### src/rtl/dbus_arbiter.sv
// dbus_arbiter: two-master, single-beat arbiter in front of the dbus
// interconnect slave port. Master 0 is the LSU, master 1 is DMA/debug.
// Round-robin on ties, and a watchdog ends a transfer with an error if
// the slave never acks.
module dbus_arbiter #(
    parameter int ADDR_W         = 32,
    parameter int DATA_W         = 32,
    parameter int TIMEOUT_CYCLES = 16
) (
    input  logic                clk,
    input  logic                rst_n,

    input  logic                m0_req_i,
    input  logic [ADDR_W-1:0]   m0_addr_i,
    input  logic [DATA_W-1:0]   m0_wdata_i,
    input  logic                m0_we_i,
    input  logic [DATA_W/8-1:0] m0_sel_i,
    output logic                m0_ack_o,
    output logic                m0_err_o,
    output logic [DATA_W-1:0]   m0_rdata_o,

    input  logic                m1_req_i,
    input  logic [ADDR_W-1:0]   m1_addr_i,
    input  logic [DATA_W-1:0]   m1_wdata_i,
    input  logic                m1_we_i,
    input  logic [DATA_W/8-1:0] m1_sel_i,
    output logic                m1_ack_o,
    output logic                m1_err_o,
    output logic [DATA_W-1:0]   m1_rdata_o,

    input  logic                flush_i,

    output logic                s_req_o,
    output logic [ADDR_W-1:0]   s_addr_o,
    output logic [DATA_W-1:0]   s_wdata_o,
    output logic                s_we_o,
    output logic [DATA_W/8-1:0] s_sel_o,
    input  logic                s_ack_i,
    input  logic [DATA_W-1:0]   s_rdata_i,

    output logic [1:0]          gnt_o,
    output logic                busy_o
);

    localparam int CNT_W = (TIMEOUT_CYCLES > 2) ? $clog2(TIMEOUT_CYCLES) : 1;
    localparam logic [CNT_W-1:0] CNT_LAST = CNT_W'(TIMEOUT_CYCLES - 1);

    typedef enum logic {
        S_IDLE = 1'b0,
        S_BUSY = 1'b1
    } state_e;

    state_e           state_q, state_d;
    logic             owner_q, owner_d;        // 0 = m0, 1 = m1
    logic             last_gnt_q, last_gnt_d;  // owner of the last completed transfer
    logic [CNT_W-1:0] cnt_q, cnt_d;            // BUSY cycles seen without s_ack_i

    logic m0_elig;
    logic m1_elig;
    logic pick;
    logic timeout;
    logic done;

    // Eligibility, tie-break and completion terms shared by next-state and outputs.
    always_comb begin
        m0_elig = m0_req_i && !flush_i;
        m1_elig = m1_req_i;
        // On a tie the master that did not go last wins; otherwise whoever asks.
        pick    = (m0_elig && m1_elig) ? ~last_gnt_q : m1_elig;
        // A same-cycle ack beats the watchdog.
        timeout = (cnt_q == CNT_LAST) && !s_ack_i;
        done    = s_ack_i || timeout;
    end

    // State, owner, fairness and watchdog registers.
    always_ff @(posedge clk or negedge rst_n) begin
        if (!rst_n) begin
            state_q    <= S_IDLE;
            owner_q    <= 1'b0;
            last_gnt_q <= 1'b1;
            cnt_q      <= '0;
        end else begin
            state_q    <= state_d;
            owner_q    <= owner_d;
            last_gnt_q <= last_gnt_d;
            cnt_q      <= cnt_d;
        end
    end

    // Next-state: grant from IDLE, finish BUSY on ack or watchdog expiry.
    always_comb begin
        state_d    = state_q;
        owner_d    = owner_q;
        last_gnt_d = last_gnt_q;
        cnt_d      = cnt_q;
        case (state_q)
            S_IDLE: begin
                if (m0_elig || m1_elig) begin
                    state_d = S_BUSY;
                    owner_d = pick;
                    cnt_d   = '0;
                end
            end
            S_BUSY: begin
                if (done) begin
                    state_d    = S_IDLE;
                    last_gnt_d = owner_q;
                    cnt_d      = '0;
                end else begin
                    cnt_d = cnt_q + CNT_W'(1);
                end
            end
            default: state_d = S_IDLE;
        endcase
    end

    // Outputs: forward the owner's request and route completion back to it only.
    always_comb begin
        s_req_o    = 1'b0;
        s_addr_o   = '0;
        s_wdata_o  = '0;
        s_we_o     = 1'b0;
        s_sel_o    = '0;
        m0_ack_o   = 1'b0;
        m0_err_o   = 1'b0;
        m0_rdata_o = '0;
        m1_ack_o   = 1'b0;
        m1_err_o   = 1'b0;
        m1_rdata_o = '0;
        gnt_o      = 2'b00;
        busy_o     = 1'b0;
        if (state_q == S_BUSY) begin
            s_req_o = 1'b1;
            busy_o  = 1'b1;
            gnt_o   = owner_q ? 2'b10 : 2'b01;
            if (owner_q) begin
                s_addr_o   = m1_addr_i;
                s_wdata_o  = m1_wdata_i;
                s_we_o     = m1_we_i;
                s_sel_o    = m1_sel_i;
                m1_ack_o   = done;
                m1_err_o   = timeout;
                m1_rdata_o = s_ack_i ? s_rdata_i : '0;
            end else begin
                s_addr_o   = m0_addr_i;
                s_wdata_o  = m0_wdata_i;
                s_we_o     = m0_we_i;
                s_sel_o    = m0_sel_i;
                m0_ack_o   = done;
                m0_err_o   = timeout;
                m0_rdata_o = s_ack_i ? s_rdata_i : '0;
            end
        end
    end

endmodule

### config.mk
export PLATFORM = ihp-sg13g2
export DESIGN_NAME = dbus_arbiter
export DESIGN_NICKNAME = d
export VERILOG_FILES = /design/src/rtl/dbus_arbiter.sv
export SDC_FILE = /design/constraint.sdc
export NUM_CORES = 1
export LEC_CHECK = 0
export ABC_AREA = 0
export BUFFER_PORTS_ARGS = -buffer_cell sg13g2_buf_1
export CAP_MARGIN = 20
export CORE_MARGIN = 22
export CORE_UTILIZATION = 24
export CTS_BUF_LIST = sg13g2_buf_8
export DETAILED_ROUTE_END_ITERATION = 12
export PLACE_DENSITY = 0.59
export SLEW_MARGIN = 15
export SYNTH_ARGS = -nofsm -noshare
export SYNTH_HDL_FRONTEND = slang
export SYNTH_SLANG_ARGS = --single-unit
### constraint.sdc
create_clock -name clk -period 1.28 [get_ports clk]
set_clock_uncertainty 0.05 [all_clocks]
set_input_delay 0.128 -clock clk [delete_from_list [all_inputs] [get_ports clk]]
set_output_delay 0.128 -clock clk [all_outputs]
set_load 0.005 [all_outputs]
==> results of run 1 <==
==> report_power, final <==
part           switching [mW]  internal (mW)
Combinational           0.857          0.587
Clock                  0.0607          0.174
Sequential             0.0257          0.340
==> metrics by stage <==
stage	TNS, ns	std cells	cell area [µm²]	total power, mW	hold WS [ns]
after global routing	-0.00567	723	5860	2.22	0.239
final	0	723	5860	2.04	0.220
after CTS	0	723	5860	2.05	0.222
after floorplan	0	379	3280	1.06	0.175
after global placement	0	719	5780	1.79	0.256
after detailed placement	0	719	5780	1.80	0.259
==> synth_stat cells <==
| master | instances | share of area, % |
|---|---|---|
| nand4_1 | 1 | 0.33 |
| nor2_1 | 65 | 14 |
| a21oi_2 | 1 | 0.44 |
| inv_2 | 2 | 0.44 |
| nor3_1 | 2 | 0.55 |
| xnor2_1 | 1 | 0.44 |
| mux2_1 | 1 | 0.55 |
| dfrbpq_1 | 7 | 10 |
| xor2_1 | 2 | 0.88 |
| a21oi_1 | 71 | 20 |
| nand3_1 | 5 | 1.4 |
| o21ai_1 | 6 | 1.7 |
| nor2b_1 | 1 | 0.28 |
| buf_4 | 2 | 0.88 |
| nand2b_1 | 1 | 0.28 |
| nand2_1 | 173 | 38 |
| and2_1 | 1 | 0.28 |
| inv_1 | 3 | 0.50 |
| nand2_2 | 2 | 0.66 |
| buf_2 | 12 | 3.3 |
| buf_1 | 20 | 4.4 |
==> cell type report <==
class	instances	area [µm²]	share of cell area (%)
Sequential cell	7	343	5.85
Inverter	5	30.8	0.526
Clock buffer	3	70.8	1.21
Clock inverter	1	5.44	0.0929
Timing Repair Buffer	374	2790	47.5
Multi-Input combinational cell	333	2630	44.8
==> routing by layer <==
metal   vias to the layer above  global-route usage, %
Metal2                     1661                   20.9
Metal1                     1888                      -
Metal5                        -                      0
Metal3                      107                   17.1
Metal4                        0                  0.352
==> worst paths after layout <==
| kind | end | from | slack, ns | cells past startpoint |
|---|---|---|---|---|
| hold reg to reg | cnt_q[3] | cnt_q[3] | 0.26 | 2 |
| max in group asynchronous | last_gnt_q | rst_n | 0.87 | 1 |
| setup / recovery | s_wdata_o[14] | owner_q | 0.1 | 6 |
| min in group asynchronous | cnt_q[2] | rst_n | 0.29 | 1 |
| hold / removal | owner_q | m1_req_i | 0.22 | 4 |
| setup reg to reg | last_gnt_q | cnt_q[0] | 0.37 | 3 |
==> registers in the layout, summed over array words and instances (netlist names) <==
signal      flops
cnt_q           4
last_gnt_q      1
owner_q         1
state_q         1
==> worst max-delay path, stage by stage, from the launching register on <==
cell      delay [ns]
dfrbpq_1        0.22
inv_2           0.10
buf_2           0.14
buf_2           0.14
nand2_1         0.09
a21oi_1         0.09
buf_1           0.09
==> logic make-up (layout without fill, tap and decap cells) <==
| logic type | after synthesis | after routing |
|---|---|---|
| muxes | 1 | 1 |
| buffers and inverters | 39 | 383 |
| and+or+nand+nor | 251 | 251 |
| xor gates and xnor gates | 3 | 3 |
| DFF | 7 | 7 |
| AOI/OAI and AO/OA | 78 | 78 |
==> metrics.csv, run 1 <==
stage,metric,value,unit
clock_network,Clock Tree Buf Depth,2,
timing,RSZ-0062 raised after global routing,true,
global_routing,initial antenna violation count,0,
clock_network,TritonCTS buffer count,3,
clock_network,CTS tree,built,
layout,diode count,0,
die,Starting Density,24.8,%
global_routing,grt ovf,0,
placed_design,PortBufs,316,
placed_design,Setup WS pre-CTS,0.197,ns
route,routed vias,3656,
clock_network,CTS Hold Bufs,0,
die,Die ar.,25900,µm²
synth,main combinational cell family by area after synthesis,simple AND/OR/NAND/NOR gates,
die,num rows,30,
power,power density cells,349,nW/µm²
synth,#FFs+latches synth,7,
die,DIE HEIGHT,161,µm
timing,worst-margin pin slew,0.201,ns
layout,# fillers,886,
clock_network,clk sinks,7,
route,DRC,0,
timing,max-fanout violation count,0,
global_routing,largest net degree at the start of global routing,9,
timing,Final Max Slew Viols,0,
timing,Setup Viol. Count Final,0,
route,WL Metal4,482,µm
route,drt pass-1 iters,4,
synth,post-synthesis compound-gate area fraction,21.7,%
synth,simple-gate share of the synthesized area,56.4,%
route,Metal2 wire length,8450,µm
global_routing,global-route wire length before repair,27200,µm
clock_network,CTS H-tree lvls,1,
timing,fin crit share,92.4,%
power,VDD IR max,14.9,mV
layout,share of cells above drive strength 1,3.18,%
clock_network,clk slew on worst S/H paths,0.02,ns
layout,"commonest non-fill, non-tap cell in the layout",buf_1,
die,Die W,161,µm
route,routed wire length,19100,µm
route,Post-DRT Antenna Nets,0,
critical_path,Crit. End Element,output port,
route,routed vias/inst,5.06,
route,Routed wire per std cell,26.4,µm
timing,crit path time final,1.18,ns
synth,mux contribution to synthesized area,0.553,%
layout,Util after Layout,44.3,%
critical_path,WP data required,1.10,ns
global_routing,via count of the first global-routing pass,3651,
timing,FMAX,845,MHz
global_routing,All-Layer GR Usage,9.50,%
placed_design,half-perimeter wire length after placement,17400,µm
clock_network,setup bufs post-CTS,0,
die,Tapcell Cnt,0,
placed_design,gpl congestion,0.677,
timing,Final WS setup,0.0969,ns
layout,Final #Nets,900,
critical_path,Critical Path AT,1.01,ns
timing,Max-slew headroom,92.0,%
clock_network,Skew-Pair Late Insertion Delay,0.12,ns
die,num ports,317,
min_path,worst hold-check path type,in2reg,
synth,XOR/XNOR Fraction of Synth Area,1.33,%
clock_network,CTS resizes,0,
outcome,status,completed,
critical_path,crit path max fanout,8,
synth,Synth warnings,1,
layout,"commonest cells after routing, fill and taps aside","buf_1, nand2_1, a21oi_1, nor2_1, buf_2",
critical_path,type of the worst setup path,reg2out,
route,Max Used Layer,Metal4,
synth,Synth Cell Area,3280,µm²
synth,syn avg cell area,8.66,µm²
die,core area,13200,µm²
synth,sequential share of the synthesized area,10.4,%
critical_path,Worst setup SP type,flip-flop,
synth,"Distinct cells, synth",21,
timing,final hold viol count,0,
synth,cell count after synthesis,379,
power,leakage,479,nW
synth,Mapped Nets,555,
clock_network,Root Driver,buf_8,
route,1st-iter DRT viols,180,
route,Metal3 Wirelength,10100,µm
layout,area grow syn2layout,78.6,%
flow_run,max-cap violations,0,
Power figures use the tool's default switching activity.
==> run 2: changes to the inputs <==
Settings changed: RECOVER_POWER set to 25, REMOVE_ABC_BUFFERS set to 1.
==> metrics.csv, run 2 (synthesis results as in run 1) <==
stage,metric,value,unit,change
outcome,status,completed,,
route,Metal2 wire length,7670,µm,-9.3%
power,P_int,1.06,mW,-3.3%
die,num rows,30,,unchanged
timing,Total Neg Setup Slack,0,ns,unchanged
clock_network,CTS resizes,0,,unchanged
layout,Biggest register,cnt_q,,
route,drt pass-1 iters,4,,unchanged
clock_network,TritonCTS buffer count,3,,unchanged
critical_path,Crit. End Element,output port,,
layout,"commonest cells after routing, fill and taps aside","buf_1, nand2_1, a21oi_1, nor2_1, buf_2",,
power,leakage,478,nW,about the same
critical_path,crit path max fanout,8,,unchanged
clock_network,Clock Tree Buf Depth,2,,unchanged
die,Die ar.,25900,µm²,unchanged
route,routed wire length,19700,µm,+3.2%
placed_design,PortBufs,316,,unchanged
clock_network,CTS tree,built,,
power,clock share of power,11.6,%,about the same
min_path,worst hold-check path type,in2reg,,
flow_run,max-cap violations,0,,unchanged
clock_network,CTS H-tree lvls,1,,unchanged
die,Starting Density,24.8,%,unchanged
route,Routed wire per std cell,27.4,µm,+3.6%
route,WL Metal4,313,µm,-35%
route,DRC,0,,unchanged
power,VDD IR max,6.81,mV,-54%
clock_network,CTS Hold Bufs,0,,unchanged
clock_network,Skew-Pair Late Insertion Delay,0.12,ns,about the same
route,routed vias,3486,,-4.6%
critical_path,WP data required,1.10,ns,about the same
power,sequential fraction of design power,18.1,%,+0.2 points
timing,worst-margin pin slew,0.204,ns,+0.00215 ns
layout,diode count,0,,unchanged
clock_network,setup bufs post-CTS,0,,unchanged
placed_design,Setup WS pre-CTS,0.138,ns,-0.0592 ns
timing,Setup Viol. Count Final,0,,unchanged
route,1st-iter DRT viols,205,,+14%
critical_path,Worst setup SP type,flip-flop,,
route,Post-DRT Antenna Nets,0,,unchanged
layout,"commonest non-fill, non-tap cell in the layout",buf_1,,
timing,RSZ-0062 raised after global routing,true,,
route,routed vias/inst,4.84,,-4.3%
timing,Final Max Slew Viols,0,,unchanged
timing,final hold viol count,0,,unchanged
layout,share of cells above drive strength 1,2.78,%,-0.40 points
placed_design,gpl congestion,0.728,,+7.6%
route,Metal3 Wirelength,11700,µm,+15%
layout,Final Cell Area,5790,µm²,-1.2%
layout,area grow syn2layout,76.5,%,
layout,register area,343,µm²,unchanged
critical_path,Critical Path AT,1.02,ns,about the same
die,num ports,317,,unchanged
timing,Final WS setup,0.0847,ns,-0.0122 ns
critical_path,type of the worst setup path,reg2out,,
layout,max reg flops,4,,unchanged
layout,# fillers,900,,+1.6%
placed_design,Placed Area,5720,µm²,-1.1%
timing,fin crit share,93.4,%,+0.95 points
placed_design,half-perimeter wire length after placement,18100,µm,+4.0%
global_routing,grt ovf,0,,unchanged
layout,Util after Layout,43.8,%,-0.53 points
layout,Final #Nets,897,,-0.33%
timing,Max-slew headroom,91.9,%,about the same
power,Sw Pwr,0.948,mW,+0.52%
global_routing,via count of the first global-routing pass,3491,,-4.4%
global_routing,global-route wire length before repair,27600,µm,+1.2%
global_routing,initial antenna violation count,0,,unchanged
power,combinational power share,70.3,%,-0.3 points
clock_network,clk sinks,7,,unchanged
global_routing,largest net degree at the start of global routing,9,,unchanged
timing,FMAX,837,MHz,-1.0%
clock_network,Root Driver,buf_8,,
die,DIE HEIGHT,161,µm,unchanged
layout,multi-input logic area,2620,µm²,-0.21%
timing,Hold Worst Slack,0.198,ns,-0.0226 ns
power,power density cells,348,nW/µm²,-0.31%
die,Die W,161,µm,unchanged
clock_network,clk slew on worst S/H paths,0.02,ns,about the same
die,core area,13200,µm²,unchanged
power,Switching Share,47.1,%,+0.95 points
die,Tapcell Cnt,0,,unchanged
timing,crit path time final,1.20,ns,+0.0122 ns
global_routing,All-Layer GR Usage,9.71,%,+0.21 points
timing,max-fanout violation count,0,,unchanged
[run 2: critical path, stage by stage (launching register included)]
cell and delay (ns):
dfrbpq_1 0.22, inv_2 0.11, buf_2 0.13, buf_2 0.13, nand2_1 0.07, a21oi_1 0.12, buf_1 0.12
[run 2: metrics by stage]
| step | cells | power [mW] |
|---|---|---|
| 6_report | 720 | 2.01 |
| 5_1_grt | 720 | 2.20 |
| 2_1_floorplan | 345 | 1.00 |
| 4_1_cts | 720 | 2.01 |
| 3_3_place_gp | 716 | 1.77 |
| 3_5_place_dp | 716 | 1.77 |
[run 2: power by group through the flow]
| stage | clock network [mW] | registers [mW] | logic (mW) |
|---|---|---|---|
| after global placement | 0 | 0.363 | 1.40 |
| after global routing | 0.248 | 0.372 | 1.58 |
| after detailed placement | 0 | 0.368 | 1.40 |
| after floorplan | 0 | 0.421 | 0.580 |
| after CTS | 0.237 | 0.365 | 1.41 |
| final | 0.234 | 0.364 | 1.42 |
[run 2: metal layers]
layer	part of all wire, %	global-route usage (%)
Metal4	1.6	0
Metal2	39	19.0
Metal3	59	19.6
Metal5	0.12	0
[run 2: cell type report]
cell class	instances	area share [%]
clock inverters	1	0.0940
flip-flops and latches	7	5.92
clock buffers	3	1.22
multi-input cells	333	45.2
inverters	5	0.533
repair buffers	371	47.0
[run 2: final timing paths]
kind / from / endpoint / slack (ns) / cells after the start
min reg2reg: cnt_q[3] / cnt_q[3] / 0.27 / 2
min: m1_req_i / owner_q / 0.20 / 4
min in group asynchronous: rst_n / cnt_q[3] / 0.28 / 1
max: owner_q / s_wdata_o[10] / 0.08 / 6
max reg2reg: cnt_q[0] / last_gnt_q / 0.27 / 3
max in group asynchronous: rst_n / last_gnt_q / 0.88 / 1
==> run 3: changes to the inputs <==
Settings changed: BUFFER_PORTS_ARGS -buffer_cell sg13g2_buf_1 to -buffer_cell sg13g2_buf_4.
==> metrics.csv, run 3 (synthesis results as in run 1) <==
stage,metric,value,unit,change
critical_path,WP data required,1.10,ns,about the same
layout,"commonest cells after routing, fill and taps aside","buf_4, nand2_1, a21oi_1, nor2_1, buf_1",,
power,leakage,405,nW,-15%
clock_network,Skew-Pair Late Insertion Delay,0.12,ns,about the same
critical_path,crit path max fanout,6,,-2
route,Routed wire per std cell,31.1,µm,+14%
timing,final hold viol count,0,,unchanged
critical_path,Crit. End Element,output port,,
route,drt pass-1 iters,4,,unchanged
layout,# fillers,734,,-18%
route,DRC,0,,unchanged
die,Die ar.,25900,µm²,unchanged
global_routing,global-route wire length before repair,30700,µm,+11%
power,power density cells,325,nW/µm²,-6.5%
outcome,status,completed,,
timing,Max-slew headroom,91.9,%,about the same
die,core area,13200,µm²,unchanged
timing,RSZ-0062 raised after global routing,false,,
placed_design,Placed Area,8030,µm²,+40%
clock_network,Clock Tree Buf Depth,2,,unchanged
die,num ports,317,,unchanged
timing,FMAX,841,MHz,+0.48%
clock_network,CTS tree,built,,
route,Post-DRT Antenna Nets,0,,unchanged
global_routing,initial antenna violation count,0,,unchanged
timing,Setup Viol. Count Final,0,,unchanged
clock_network,clk slew on worst S/H paths,0.02,ns,about the same
timing,Total Neg Setup Slack,0,ns,unchanged
timing,worst-margin pin slew,0.203,ns,-0.000546 ns
placed_design,gpl congestion,0.730,,+0.27%
critical_path,type of the worst setup path,reg2out,,
min_path,worst hold-check path type,in2reg,,
layout,Biggest register,cnt_q,,
route,1st-iter DRT viols,117,,-43%
power,VDD IR max,9.94,mV,+46%
timing,max-fanout violation count,0,,unchanged
die,Starting Density,24.8,%,unchanged
timing,Hold Worst Slack,0.217,ns,+0.0196 ns
route,routed vias/inst,4.89,,+0.96%
route,routed wire length,22500,µm,+14%
critical_path,Critical Path AT,1.01,ns,about the same
timing,fin crit share,92.9,%,-0.45 points
clock_network,CTS H-tree lvls,1,,unchanged
layout,share of cells above drive strength 1,44.3,%,+41 points
power,Final Power,2.65,mW,+31%
placed_design,Setup WS pre-CTS,0.131,ns,-0.00699 ns
flow_run,max-cap violations,0,,unchanged
clock_network,TritonCTS buffer count,3,,unchanged
timing,Final WS setup,0.0904,ns,+0.00573 ns
global_routing,largest net degree at the start of global routing,9,,unchanged
clock_network,CTS Hold Bufs,0,,unchanged
layout,area grow syn2layout,148,%,
placed_design,half-perimeter wire length after placement,20900,µm,+16%
die,DIE HEIGHT,161,µm,unchanged
layout,Final Cell Area,8140,µm²,+41%
critical_path,Worst setup SP type,flip-flop,,
global_routing,All-Layer GR Usage,11.2,%,+1.4 points
layout,diode count,0,,unchanged
layout,"commonest non-fill, non-tap cell in the layout",buf_4,,
global_routing,grt ovf,0,,unchanged
clock_network,clk sinks,7,,unchanged
layout,max reg flops,4,,unchanged
clock_network,Root Driver,buf_8,,
route,routed vias,3534,,+1.4%
timing,crit path time final,1.19,ns,-0.00573 ns
global_routing,via count of the first global-routing pass,3593,,+2.9%
die,Tapcell Cnt,0,,unchanged
placed_design,PortBufs,316,,unchanged
die,num rows,30,,unchanged
layout,Final #Nets,900,,+0.33%
die,Die W,161,µm,unchanged
timing,Final Max Slew Viols,0,,unchanged
run 3: per-layer routing:
metal | global-route usage [%] | routed length [µm]
Metal2 | 20.4 | 8450
Metal3 | 23.6 | 13800
Metal5 | 0 | 0
Metal4 | 0.0528 | 266
run 3: area by class of cell:
cell class | instances | area [µm²] | share of cell area [%]
Inverter | 5 | 34.5 | 0.423
Multi-Input combinational cell | 333 | 2620 | 32.2
Sequential cell | 7 | 345 | 4.23
Clock inverter | 1 | 5.44 | 0.0669
Clock buffer | 3 | 70.8 | 0.869
Timing Repair Buffer | 374 | 5070 | 62.2
run 3: stage by stage:
step / instances / util (%)
floorplan: 345 / -
global placement: 715 / 60.7
CTS: 719 / 61.3
finish: 723 / 61.6
global route: 723 / 61.6
detailed placement: 715 / 60.7
run 3: where the power goes:
group          switching, mW  internal (mW)
logic                  0.933           1.10
registers             0.0262          0.341
clock network         0.0673          0.174
run 3: what timing repair did:
item                       CTS  global route
gates resized for setup      2             8
setup buffers                0             4
setup endpoints to repair    3            59
run 3: worst max-delay path, cell delays in order, from the launching register on:
cell      delay (ns)
dfrbpq_1        0.24
nand4_1         0.22
a21oi_1         0.21
and2_1          0.13
buf_4           0.09
run 3: path summary, 6_finish.rpt:
kind	depth (start not counted)	to	slack [ns]	from
worst max-delay path	4	m0_ack_o	0.09	cnt_q[0]
worst min-delay path	4	owner_q	0.22	m1_req_i
worst max register to register	3	last_gnt_q	0.24	cnt_q[0]
worst min register to register	1	last_gnt_q	0.27	last_gnt_q
max in group asynchronous	1	owner_q	0.87	rst_n
min in group asynchronous	1	cnt_q[3]	0.28	rst_n
